**src/rtl/spongent_squeeze_if.sv**
```systemverilog
// Signal bundle for the Spongent squeeze stage.
// It carries three groups of signals: the start request with the absorbed
// state, the RATE-wide digest block stream, and the request/response link
// to the external permutation engine.
interface spongent_squeeze_if #(
  parameter int STATE_W = 264,
  parameter int RATE    = 8,
  parameter int HASH_W  = 256
);
  // start request from the absorb stage
  logic               en;
  logic [STATE_W-1:0] state_in;
  // digest block stream
  logic [RATE-1:0]    blk_out;
  logic               blk_valid;
  logic               blk_ready;
  // permutation engine link
  logic               perm_start;
  logic [STATE_W-1:0] perm_state_out;
  logic [STATE_W-1:0] perm_state_in;
  logic               perm_done;
  // parallel digest
  logic [HASH_W-1:0]  hash_out;
  logic               rdy;

  // the squeeze block itself
  modport master (
    input  en, state_in, blk_ready, perm_state_in, perm_done,
    output blk_out, blk_valid, perm_start, perm_state_out, hash_out, rdy
  );

  // the surroundings: absorb stage, consumer and permutation engine
  modport slave (
    output en, state_in, blk_ready, perm_state_in, perm_done,
    input  blk_out, blk_valid, perm_start, perm_state_out, hash_out, rdy
  );
endinterface

```
**src/rtl/spongent_squeeze.sv**
```systemverilog
// Spongent squeeze phase.
// The block captures the absorbed state when en is seen. It then emits the
// digest RATE bits at a time and requests one external permutation between
// consecutive blocks. Every accepted block is also shifted into a parallel
// digest register, so the first block ends up in the MSBs.
// HASH_W must be a multiple of RATE.
module spongent_squeeze #(
  parameter int STATE_W = 264,
  parameter int RATE    = 8,
  parameter int HASH_W  = 256
) (
  input logic                clk,
  input logic                rst,
  spongent_squeeze_if.master io
);

  localparam int NBLK  = HASH_W / RATE;
  localparam int CNT_W = (NBLK > 1) ? $clog2(NBLK) : 1;
  localparam logic [CNT_W-1:0] LAST_BLK = CNT_W'(NBLK - 1);

  typedef enum logic [1:0] {
    IDLE,
    OUT,
    PERM,
    DONE
  } state_e;

  state_e             state_q, state_d;
  logic [STATE_W-1:0] work_q, work_d;      // working sponge state
  logic [STATE_W-1:0] pso_q, pso_d;        // copy handed to the engine
  logic [CNT_W-1:0]   cnt_q, cnt_d;        // index of the block on offer
  logic [HASH_W-1:0]  hash_q, hash_d;      // assembled digest
  logic               perm_start_q, perm_start_d;

  // Next-state and datapath updates for the squeeze sequencer
  always_comb begin
    // NOTE: every signal written here gets a default first, so no path can
    // leave one unassigned and infer a latch.
    state_d      = state_q;
    work_d       = work_q;
    pso_d        = pso_q;
    cnt_d        = cnt_q;
    hash_d       = hash_q;
    perm_start_d = 1'b0;

    unique case (state_q)
      IDLE: begin
        if (io.en) begin
          work_d  = io.state_in;
          cnt_d   = '0;
          hash_d  = '0;
          state_d = OUT;
        end
      end

      OUT: begin
        if (io.blk_ready) begin
          hash_d = (hash_q << RATE) | HASH_W'(work_q[RATE-1:0]);
          if (cnt_q == LAST_BLK) begin
            state_d = DONE;
          end else begin
            cnt_d        = cnt_q + CNT_W'(1);
            pso_d        = work_q;
            perm_start_d = 1'b1;
            state_d      = PERM;
          end
        end
      end

      PERM: begin
        // A done that arrives together with the request belongs to no
        // request of ours, so it is only accepted after the first cycle.
        if (io.perm_done && !perm_start_q) begin
          work_d  = io.perm_state_in;
          state_d = OUT;
        end
      end

      DONE: begin
        // A held en must not restart the squeeze; only en=0 re-arms it.
        if (!io.en) begin
          state_d = IDLE;
        end
      end

      default: state_d = IDLE;
    endcase
  end

  // State register; reset aborts any operation in flight
  always_ff @(posedge clk or negedge rst) begin
    // NOTE: the wide state and digest registers are reset as well. That
    // keeps every output at zero right out of reset, not merely the
    // control bits.
    if (!rst) begin
      state_q      <= IDLE;
      work_q       <= '0;
      pso_q        <= '0;
      cnt_q        <= '0;
      hash_q       <= '0;
      perm_start_q <= 1'b0;
    end else begin
      // NOTE: non-blocking assignments here. Every flop then samples the
      // pre-edge values computed in the always_comb above.
      state_q      <= state_d;
      work_q       <= work_d;
      pso_q        <= pso_d;
      cnt_q        <= cnt_d;
      hash_q       <= hash_d;
      perm_start_q <= perm_start_d;
    end
  end

  // Outputs come straight from registers or the current state
  assign io.blk_valid      = (state_q == OUT);
  assign io.blk_out        = (state_q == OUT) ? work_q[RATE-1:0] : '0;
  assign io.perm_start     = perm_start_q;
  assign io.perm_state_out = pso_q;
  assign io.hash_out       = hash_q;
  assign io.rdy            = (state_q == DONE);

endmodule

```
**src/flat_wrapper.sv**
```systemverilog
// flat-port wrapper written by rule: the top's interface ports become plain ports
module spongent_squeeze_flat 
#(
  parameter int STATE_W = 264,
  parameter int RATE    = 8,
  parameter int HASH_W  = 256
)
  (clk, rst, io_en, io_state_in, io_blk_ready, io_perm_state_in, io_perm_done, io_blk_out, io_blk_valid, io_perm_start, io_perm_state_out, io_hash_out, io_rdy);
  spongent_squeeze_if #(.STATE_W(STATE_W), .RATE(RATE), .HASH_W(HASH_W)) io_i ();
  input logic clk;
  input logic rst;
  input wire logic [$bits(io_i.en)-1:0] io_en;
  input wire logic [$bits(io_i.state_in)-1:0] io_state_in;
  input wire logic [$bits(io_i.blk_ready)-1:0] io_blk_ready;
  input wire logic [$bits(io_i.perm_state_in)-1:0] io_perm_state_in;
  input wire logic [$bits(io_i.perm_done)-1:0] io_perm_done;
  output wire logic [$bits(io_i.blk_out)-1:0] io_blk_out;
  output wire logic [$bits(io_i.blk_valid)-1:0] io_blk_valid;
  output wire logic [$bits(io_i.perm_start)-1:0] io_perm_start;
  output wire logic [$bits(io_i.perm_state_out)-1:0] io_perm_state_out;
  output wire logic [$bits(io_i.hash_out)-1:0] io_hash_out;
  output wire logic [$bits(io_i.rdy)-1:0] io_rdy;
  assign io_i.en = io_en;
  assign io_i.state_in = io_state_in;
  assign io_i.blk_ready = io_blk_ready;
  assign io_i.perm_state_in = io_perm_state_in;
  assign io_i.perm_done = io_perm_done;
  assign io_blk_out = io_i.blk_out;
  assign io_blk_valid = io_i.blk_valid;
  assign io_perm_start = io_i.perm_start;
  assign io_perm_state_out = io_i.perm_state_out;
  assign io_hash_out = io_i.hash_out;
  assign io_rdy = io_i.rdy;
  spongent_squeeze #(.STATE_W(STATE_W), .RATE(RATE), .HASH_W(HASH_W)) u_core (.clk(clk), .rst(rst), .io(io_i));
endmodule
```
**config.mk**
```make
export PLATFORM = ihp-sg13g2
export DESIGN_NAME = spongent_squeeze_flat
export DESIGN_NICKNAME = d
export VERILOG_FILES = /design/src/rtl/spongent_squeeze_if.sv /design/src/rtl/spongent_squeeze.sv /design/src/flat_wrapper.sv
export SDC_FILE = /design/constraint.sdc
export NUM_CORES = 1
export LEC_CHECK = 0
export BUFFER_PORTS_ARGS = -buffer_cell sg13g2_buf_2
export CORE_UTILIZATION = 58
export CTS_BUF_LIST = sg13g2_buf_4 sg13g2_buf_8
export DETAILED_ROUTE_END_ITERATION = 16
export GPL_TIMING_DRIVEN = 0
export PLACE_DENSITY = 0.95
export SYNTH_ARGS = -nofsm -noshare
export SYNTH_HDL_FRONTEND = slang
export SYNTH_SLANG_ARGS = --single-unit
```
**constraint.sdc**
```tcl
create_clock -name clk -period 1.74 [get_ports clk]
set_input_delay 0.348 -clock clk [delete_from_list [all_inputs] [get_ports clk]]
set_output_delay 0.348 -clock clk [all_outputs]
set_load 0.05 [all_outputs]
```
# Yosys cells after proc, flatten, opt, wreduce, memory -nomap -nowiden

Cells that the tools add are included.

Equality and inequality tests: 9
Bitwise logic cells: 2
$add $sub $neg: 1
Mux-type cells: 20
Reduce and logical (&&, ||, !) cells: 10

Operator list:

| cell                | count |
|---|---|
| $mux 264            | 2 |
| $pmux 264 s2        | 1 |
| $mux 256            | 2 |
| $pmux 256 s2        | 1 |
| $or 256x8->256      | 1 |
| $mux 5              | 3 |
| $pmux 5 s2          | 1 |
| $reduce_and 3->1    | 3 |
| $mux 2              | 4 |
| $mux 8              | 1 |
| $ne 2x2->1 const B  | 4 |
| $pmux 2 s4          | 1 |
| $reduce_and 4->1    | 2 |
| $add 5x1->5 const B | 1 |
| $eq 5x5->1 const B  | 1 |
| $eq 2x2->1 const B  | 2 |
| $mux 1              | 4 |
| $reduce_bool 2->1   | 2 |
| $eq 2x1->1 const B  | 1 |
| $logic_not 2->1     | 1 |
| $ne 2x1->1 const B  | 1 |
| $logic_and 1x1->1   | 1 |
| $logic_not 1->1     | 1 |
| $not 1->1           | 1 |

Logic and storage cells: 48
Bits in registers: 792
Output and inout port bits: 531
Input port bits: 533

# Depth between registers and ports, before layout

Gate-level depths: netlist of the first run.

Depth in word-level cells: 4
Gate-level depth with buffers: 9

# Worst setup path after synthesis of the first run

OpenSTA, ideal clock, no wires.

Path kind: reg2out
Start: reg u_core.state_q[0]
End: out io_blk_out[0]
Data required time: 1392 ps
Data arrival time: 1041 ps
Cell stages (with the launch flop): 7
Buffers on the path: 4
Setup slack: 351 ps
Path through: dfrbpq_1 > buf_8 > nor2b_2 > buf_8 > buf_1 > and2_1 > buf_1

Longest elaborated chain between the ends: 2

RTL lines:

| item                   | RTL line                | source |
|---|---|---|
| from (decl)            | spongent_squeeze.sv:28  | `state_e state_q, state_d;` |
| from (signal assigned) | spongent_squeeze.sv:105 | `state_q <= state_d;` |
| $eq 2x1->1             | -                       |  |
| named net io_blk_valid | flat_wrapper.sv:18      | `output wire logic [$bits(io_i.blk_valid)-1:0] io_blk_valid;` |
| $mux 8                 | spongent_squeeze.sv:116 | `assign io.blk_out = (state_q == OUT) ? work_q[RATE-1:0] : '0;` |
| to (decl)              | flat_wrapper.sv:17      | `output wire logic [$bits(io_i.blk_out)-1:0] io_blk_out;` |

The timed path passes the listed nets, and every way through them passes these cells.

# Worst setup path after layout of the first run

Start: reg u_core.state_q[0]
End: reg u_core.hash_q[96] (netlist: u_core.io.hash_out[96])

Longest elaborated chain between the ends: 3

RTL lines:

| item                                                             | RTL line                | source |
|---|---|---|
| $eq 2x1->1 / $logic_not 2->1 (equally long branches)             | spongent_squeeze.sv:46  | `unique case (state_q)` |
| $ne 2x2->1 (no line) / $reduce_bool 2->1 (equally long branches) | -                       |  |
| $reduce_and 3->1 (no line)                                       | -                       |  |
| to (signal assigned)                                             | spongent_squeeze.sv:109 | `hash_q <= hash_d;` |
| to (decl)                                                        | spongent_squeeze.sv:32  | `logic [HASH_W-1:0] hash_q, hash_d;` |

Several ways; a longest one is shown, not always the timed one.
A chain may end at the register's enable or synchronous reset.

==> results of run 1 <==
[area by class of cell]
class                   count  area [um2]  share of cell area [%]
clock inverters             3        29.0                  0.0379
diodes                      2        10.9                  0.0142
inverters                 260        1420                    1.86
plain buffers             162        3760                    4.91
clock buffers             129        3040                    3.98
multi-input cells        1100       17700                    23.1
flip-flops and latches    792       38800                    50.7
repair buffers           1335       11800                    15.4
[critical path: cells and delay by family, from the launching register on]
family / cells / cell delay, ns
AND/OR/NAND/NOR: 1 / 0.06
AO/OA/AOI/OAI: 1 / 0.17
buffers and inverters: 7 / 0.96
multiplexers: 1 / 0.17
flip-flops: 1 / 0.19
[metal layers]
metal   up-vias  global-route usage (%)  wire [um]
Metal5        -                   0.773       3050
Metal1    11694                       -          -
Metal3     2160                    30.4      89100
Metal2    13457                    42.4      85200
Metal4      194                    3.34      19900
[kinds of logic after synthesis]
| kind of cell | share of synthesized area, % |
|---|---|
| multiplexers | 23.4 |
| flip-flops | 62.9 |
| buffers and inverters | 8.43 |
| AO/OA/AOI/OAI | 4.71 |
| AND/OR/NAND/NOR | 0.521 |
[per-stage QoR]
stage / util (%) / power, uW / setup TNS [ns] / hold WS (ns) / setup slack (ns)
2_1_floorplan: - / 51800 / 0 / 0.288 / 0.351
3_3_place_gp: 68.2 / 59000 / -6076.84 / 0.287 / -8.19
3_5_place_dp: 70.1 / 59800 / -45.28 / 0.293 / -0.435
4_1_cts: 73.1 / 70100 / 0 / 0.182 / 0.00270
5_1_grt: 73.2 / 72400 / -0.00918 / 0.160 / -0.00781
6_report: 73.2 / 70900 / 0 / 0.229 / 0.0625
[flip-flops by register name, indices dropped and copies added, names as in the netlist]
signal,count
u_core.work_q,264
u_core.cnt_q,5
u_core.state_q,2
u_core.io.perm_state_out,264
u_core.io.perm_start,1
u_core.io.hash_out,256
[report_power, final]
part / internal, uW / total (uW) / switching [uW]
logic: 10800 / 24300 / 13600
clock network: 5460 / 10200 / 4790
registers: 33600 / 36300 / 2740
total: 49800 / 70900 / 21100
[synth_stat cells]
library cell,instances
mux2_1,795
dfrbpq_1,792
inv_1,259
a22oi_1,257
buf_8,84
buf_4,35
buf_16,24
buf_2,13
and2_1,12
buf_1,11
nand2_1,8
a21oi_1,6
o21ai_1,5
nand3_1,3
nand2b_1,2
nor2_1,2
nor2_2,2
nor2b_1,2
a21o_1,1
and3_1,1
inv_4,1
nand2_2,1
nor2b_2,1
nor3_1,1
or2_1,1
[path summary, 6_finish.rpt]
path	start	cells past startpoint	endpoint	slack [ns]
setup / recovery	u_core.state_q[0]	10	u_core.io.hash_out[96]	0.06
hold / removal	io_state_in[114]	3	u_core.work_q[114]	0.23
setup reg to reg	u_core.state_q[0]	10	u_core.io.hash_out[96]	0.06
hold reg to reg	u_core.io.hash_out[7]	2	u_core.io.hash_out[7]	0.31
max in group asynchronous	rst	6	u_core.io.hash_out[76]	0.10
min in group asynchronous	rst	3	u_core.work_q[183]	0.59
[what timing repair did]
action | CTS | global route
endpoints found under the hold margin | 0 | 0
setup endpoints to repair | 128 | 123
gates resized for setup | 25 | 23
pin swaps | 0 | 1
==> out/summary.txt, run 1 <==
Initial antenna violation count - 2
Max-fanout violation count - 1
CTS root buf - buf_8
Status - complete, but fails checks
CTS HTree Levels - 4
Violated checks - fanout limit
Post-Route WL - 197000 um
TritonCTS clock tree - done
Residual DRC - 0
GRT overflow - 0
Cells along the critical path - buf_8, mux2_1, nand2_1, buf_4, buf_8, buf_2, buf_8, buf_1, a22oi_1, inv_1
Final Net Count - 4301
Worst-Skew Late Latency - 0.40 ns
Boundary pin count - 1064
Kind of critical path - reg -> reg
Worst setup SP type - flop
Maximum VDD drop - 0.0185 V
Post-synthesis register bit count - 792
Final hold vios - 0
Net Count, Synth - 2852
Detailed Route Iter0 Violations - 2955
CP endpoint kind - flop
Global-route wire length before repair - 269000 um
Area added between synthesis and finish - 24.1%
DP Cell Count - 3652
Lkg Pwr - 2.56 uW
Share of cells above drive strength 1 - 36.5%
Share of the synthesized area in the top cell type - 62.9%
Pre-antenna DRT Iters - 5
Slew @ Worst Pin - 0.416 ns
Tcrit/Tclk final - 96.4%
Post-DR wirelength/cell - 52.2 um
Area contributors post-synth - dfrbpq_1, mux2_1, a22oi_1
Synth cell types - 25
Reg clk slew, reported paths - 0.04 ns
Initial core utilization - 59.0%
Full die area - 130000 um2
Synth area leader - dfrbpq_1
Worst Path Max Fanout - 8
TritonCTS Buffers - 117
Final instance area - 76500 um2
Fill cells - 3536
Cts-stage hold buffer count - 0
Gr usage total - 18.9%
Most frequent CP cell - buf_8
Worst clock skew - 0.0167 ns
Post-route insts no fill - 3783
Slowest CP cell - buf_2
Post-synthesis sequential area ratio - 62.9%
FP Rows - 85
ANT nets after route - 0
Post-Syn Area - 61700 um2
Post-layout minimum cycle time - 1.68 ns
Crit path DAT - 1.95 ns
Post-Syn Instances - 2319
Buffers on Ports - 1062
Crit path largest cell delay - 0.23 ns
Hpwl dp - 146000 um
Max Slew Vio Count - 0
Vias - 27505
Vias in the first global route - 27241
Max Buffers Root-to-Sink - 3
Placed cell areas - 73300 um2
CP required - 2.01 ns
Setup bufs post-CTS - 0
Final GP Congestion - 0.695
Fmax - 596 MHz
Syn avg cell area - 26.6 um2
Synth warnings - 1
Die Span X - 361 um
Core Region - 105000 um2
Commonest cells after routing, fill and taps aside - buf_2, mux2_1, dfrbpq_1, inv_1, a22oi_1
Commonest non-fill, non-tap cell in the layout - buf_2
Max_cap viols - 0
Count of clock tree sinks - 792
Cell Pwr Density - 927 nW/um2
Max_slew headroom - 83.4%
DIE HEIGHT - 361 um
Vias/cell - 7.27
Tap cells - 0
Largest net degree at the start of global routing - 17
Setup violators final - 0
Hold Path Class - in -> reg
No activity file was read; power rests on OpenSTA's default activity.
==> run 2, diff against run 1 <==
--- a/config.mk
+++ b/config.mk
@@ -10,6 +10,7 @@
 export CTS_BUF_LIST = sg13g2_buf_4 sg13g2_buf_8
 export DETAILED_ROUTE_END_ITERATION = 16
 export GPL_TIMING_DRIVEN = 0
+export MAX_ROUTING_LAYER = Metal4
 export PLACE_DENSITY = 0.95
 export SYNTH_ARGS = -nofsm -noshare
 export SYNTH_HDL_FRONTEND = slang
==> run 2 against run 1 <==
- the run still ends with fanout limit unresolved
- clock skew is 0.0015 ns higher
- critical path depth is 1 higher
- register-to-register slack got worse by 0.02 ns
- fmax shrank 1.1%
==> out/summary.txt, run 2 (synthesis gave the netlist of run 1 again) <==
Hold Path Class - in -> reg
Gr usage total - 26.2%
GRT Metal2 Usage - 43.1%
Largest net degree at the start of global routing - 17
P_int - 49800 uW
Psw - 21200 uW
Detailed Route Iter0 Violations - 3334
Hold Path Sink - u_core.work_q[114]
Commonest non-fill, non-tap cell in the layout - buf_2
Comb pwr share - 34.4%
Most frequent CP cell - buf_8
Kind of critical path - reg -> reg
TritonCTS Buffers - 117
Max_slew headroom - 83.1%
Global route hottest layer - Metal2
Die Span X - 361 um
Fmax - 590 MHz
Pre-antenna DRT Iters - 5
Metal3 usage - 31.3%
Count of clock tree sinks - 792
Slowest CP cell - buf_1
Critical path's top delay family - buffers and inverters
Max Slew Vio Count - 0
Worst clock skew - 0.0182 ns
Post-layout minimum cycle time - 1.70 ns
ANT nets after route - 0
Worst r2r dst - u_core.io.hash_out[155]
Clock share of power - 14.5%
Global-route wire length before repair - 271000 um
Worst hold margin - 0.230 ns
Commonest cells after routing, fill and taps aside - buf_2, mux2_1, dfrbpq_1, inv_1, a22oi_1
DIE HEIGHT - 361 um
Buffers on Ports - 1062
Cell Pwr Density - 928 nW/um2
Vias/cell - 7.30
Final hold vios - 0
Fill cells - 3534
Area of the multi-input gates - 17700 um2
Crit path largest cell delay - 0.24 ns
CP required - 2.02 ns
Reg clk slew, reported paths - 0.04 ns
Tcrit/Tclk final - 97.5%
Setup violators final - 0
CTS HTree Levels - 4
Crit path DAT - 1.97 ns
Sw Share - 29.8%
Boundary pin count - 1064
Full die area - 130000 um2
Worst setup SP type - flop
Worst Path Max Fanout - 8
Final Net Count - 4300
CTS root buf - buf_8
Post-Route WL - 198000 um
FP Rows - 85
FF-to-FF setup slack - 0.04 ns
Max_cap viols - 0
Final GP Congestion - 0.883
R2R depth - 11
Register area - 38800 um2
Max-fanout violation count - 1
Slew @ Worst Pin - 0.423 ns
Worst-Skew Late Latency - 0.40 ns
GRT overflow - 0
Maximum VDD drop - 0.0185 V
Violated checks - fanout limit
Hpwl dp - 146000 um
Cts-stage hold buffer count - 0
DP Cell Count - 3652
Critical path depth - 11
Worst path bufs/invs - 8
Sequential power share - 51.2%
Cells along the critical path - buf_8, nor2b_2, buf_8, and2_1, buf_8, buf_8, buf_4, buf_8, buf_1, a22oi_1, inv_1
TritonCTS clock tree - done
Lkg Pwr - 2.56 uW
Metal4 Use GR - 2.63%
HP Start - io_state_in[114]
Hold path cells - 3
Max Buffers Root-to-Sink - 3
Initial antenna violation count - 1
Area added between synthesis and finish - 24.1%
Status - complete, but fails checks
CP endpoint kind - flop
Post-route insts no fill - 3781
Residual DRC - 0
Core Region - 105000 um2
Post-DR wirelength/cell - 52.4 um
Share of cells above drive strength 1 - 36.5%
Vias - 27610
Initial core utilization - 59.0%
Vias in the first global route - 27249
Crit Reg-Reg Startpoint - u_core.state_q[0]
Tap cells - 0
run 2: cell types whose count changed in the layout (fill, tap and decap cells not counted):
cell	delta
antennanp	-1
buf_2	-3
buf_8	+1
buf_1	+1
and2_2	+1
and2_1	-1
run 2: repair_timing:
action | CTS | global route
setup endpoints to repair | 128 | 120
resized for setup | 25 | 24
pin swaps | 0 | 1
setup buffers | 0 | 0
run 2: final cells by class:
class,instances,share of cell area (%)
Antenna cell,1,0.00711
Clock buffer,129,3.98
Multi-Input combinational cell,1100,23.1
Buffer,161,4.90
Timing Repair Buffer,1335,15.4
Inverter,260,1.86
Clock inverter,3,0.0379
Sequential cell,792,50.7
run 2: worst max path at each step:
| stage | start | end |
|---|---|---|
| floorplan | u_core.state_q[0] | io_blk_out[0] |
| global placement | rst | u_core.work_q[50] |
| detailed placement | io_perm_done | u_core.work_q[259] |
| CTS | u_core.state_q[0] | io_blk_out[3] |
| global route | u_core.state_q[0] | io_blk_out[7] |
| finish | u_core.state_q[0] | u_core.io.hash_out[155] |
run 2: stage by stage:
step | total power (uW) | setup slack [ns] | TNS (ns) | utilization, % | area (um2)
floorplan | 51800 | 0.351 | 0 | - | 61700
global placement | 59000 | -8.19 | -6076.84 | 68.2 | 71300
detailed placement | 59800 | -0.435 | -45.28 | 70.1 | 73300
CTS | 70100 | 0.00270 | 0 | 73.1 | 76400
global route | 72500 | -0.00191 | -0.00191 | 73.2 | 76500
finish | 71000 | 0.0441 | 0 | 73.2 | 76500
run 2: power by group through the flow:
stage / Combinational, uW / Clock [uW] / Sequential, uW
final: 24400 / 10300 / 36300
after global routing: 25200 / 10700 / 36700
after CTS: 23900 / 9960 / 36200
after detailed placement: 23600 / 0 / 36200
after global placement: 22200 / 0 / 36800
after floorplan: 11000 / 0 / 40700
run 2: tightest hold or removal path, stage by stage:
cell and delay [ns]:
buf_2 0.05, mux2_1 0.09, mux2_1 0.08
run 2: routing by layer:
layer / vias up / routed length, um
Metal5: - / 0
Metal2: 13671 / 86300
Metal4: 0 / 19200
Metal3: 2256 / 92700
Metal1: 11683 / -
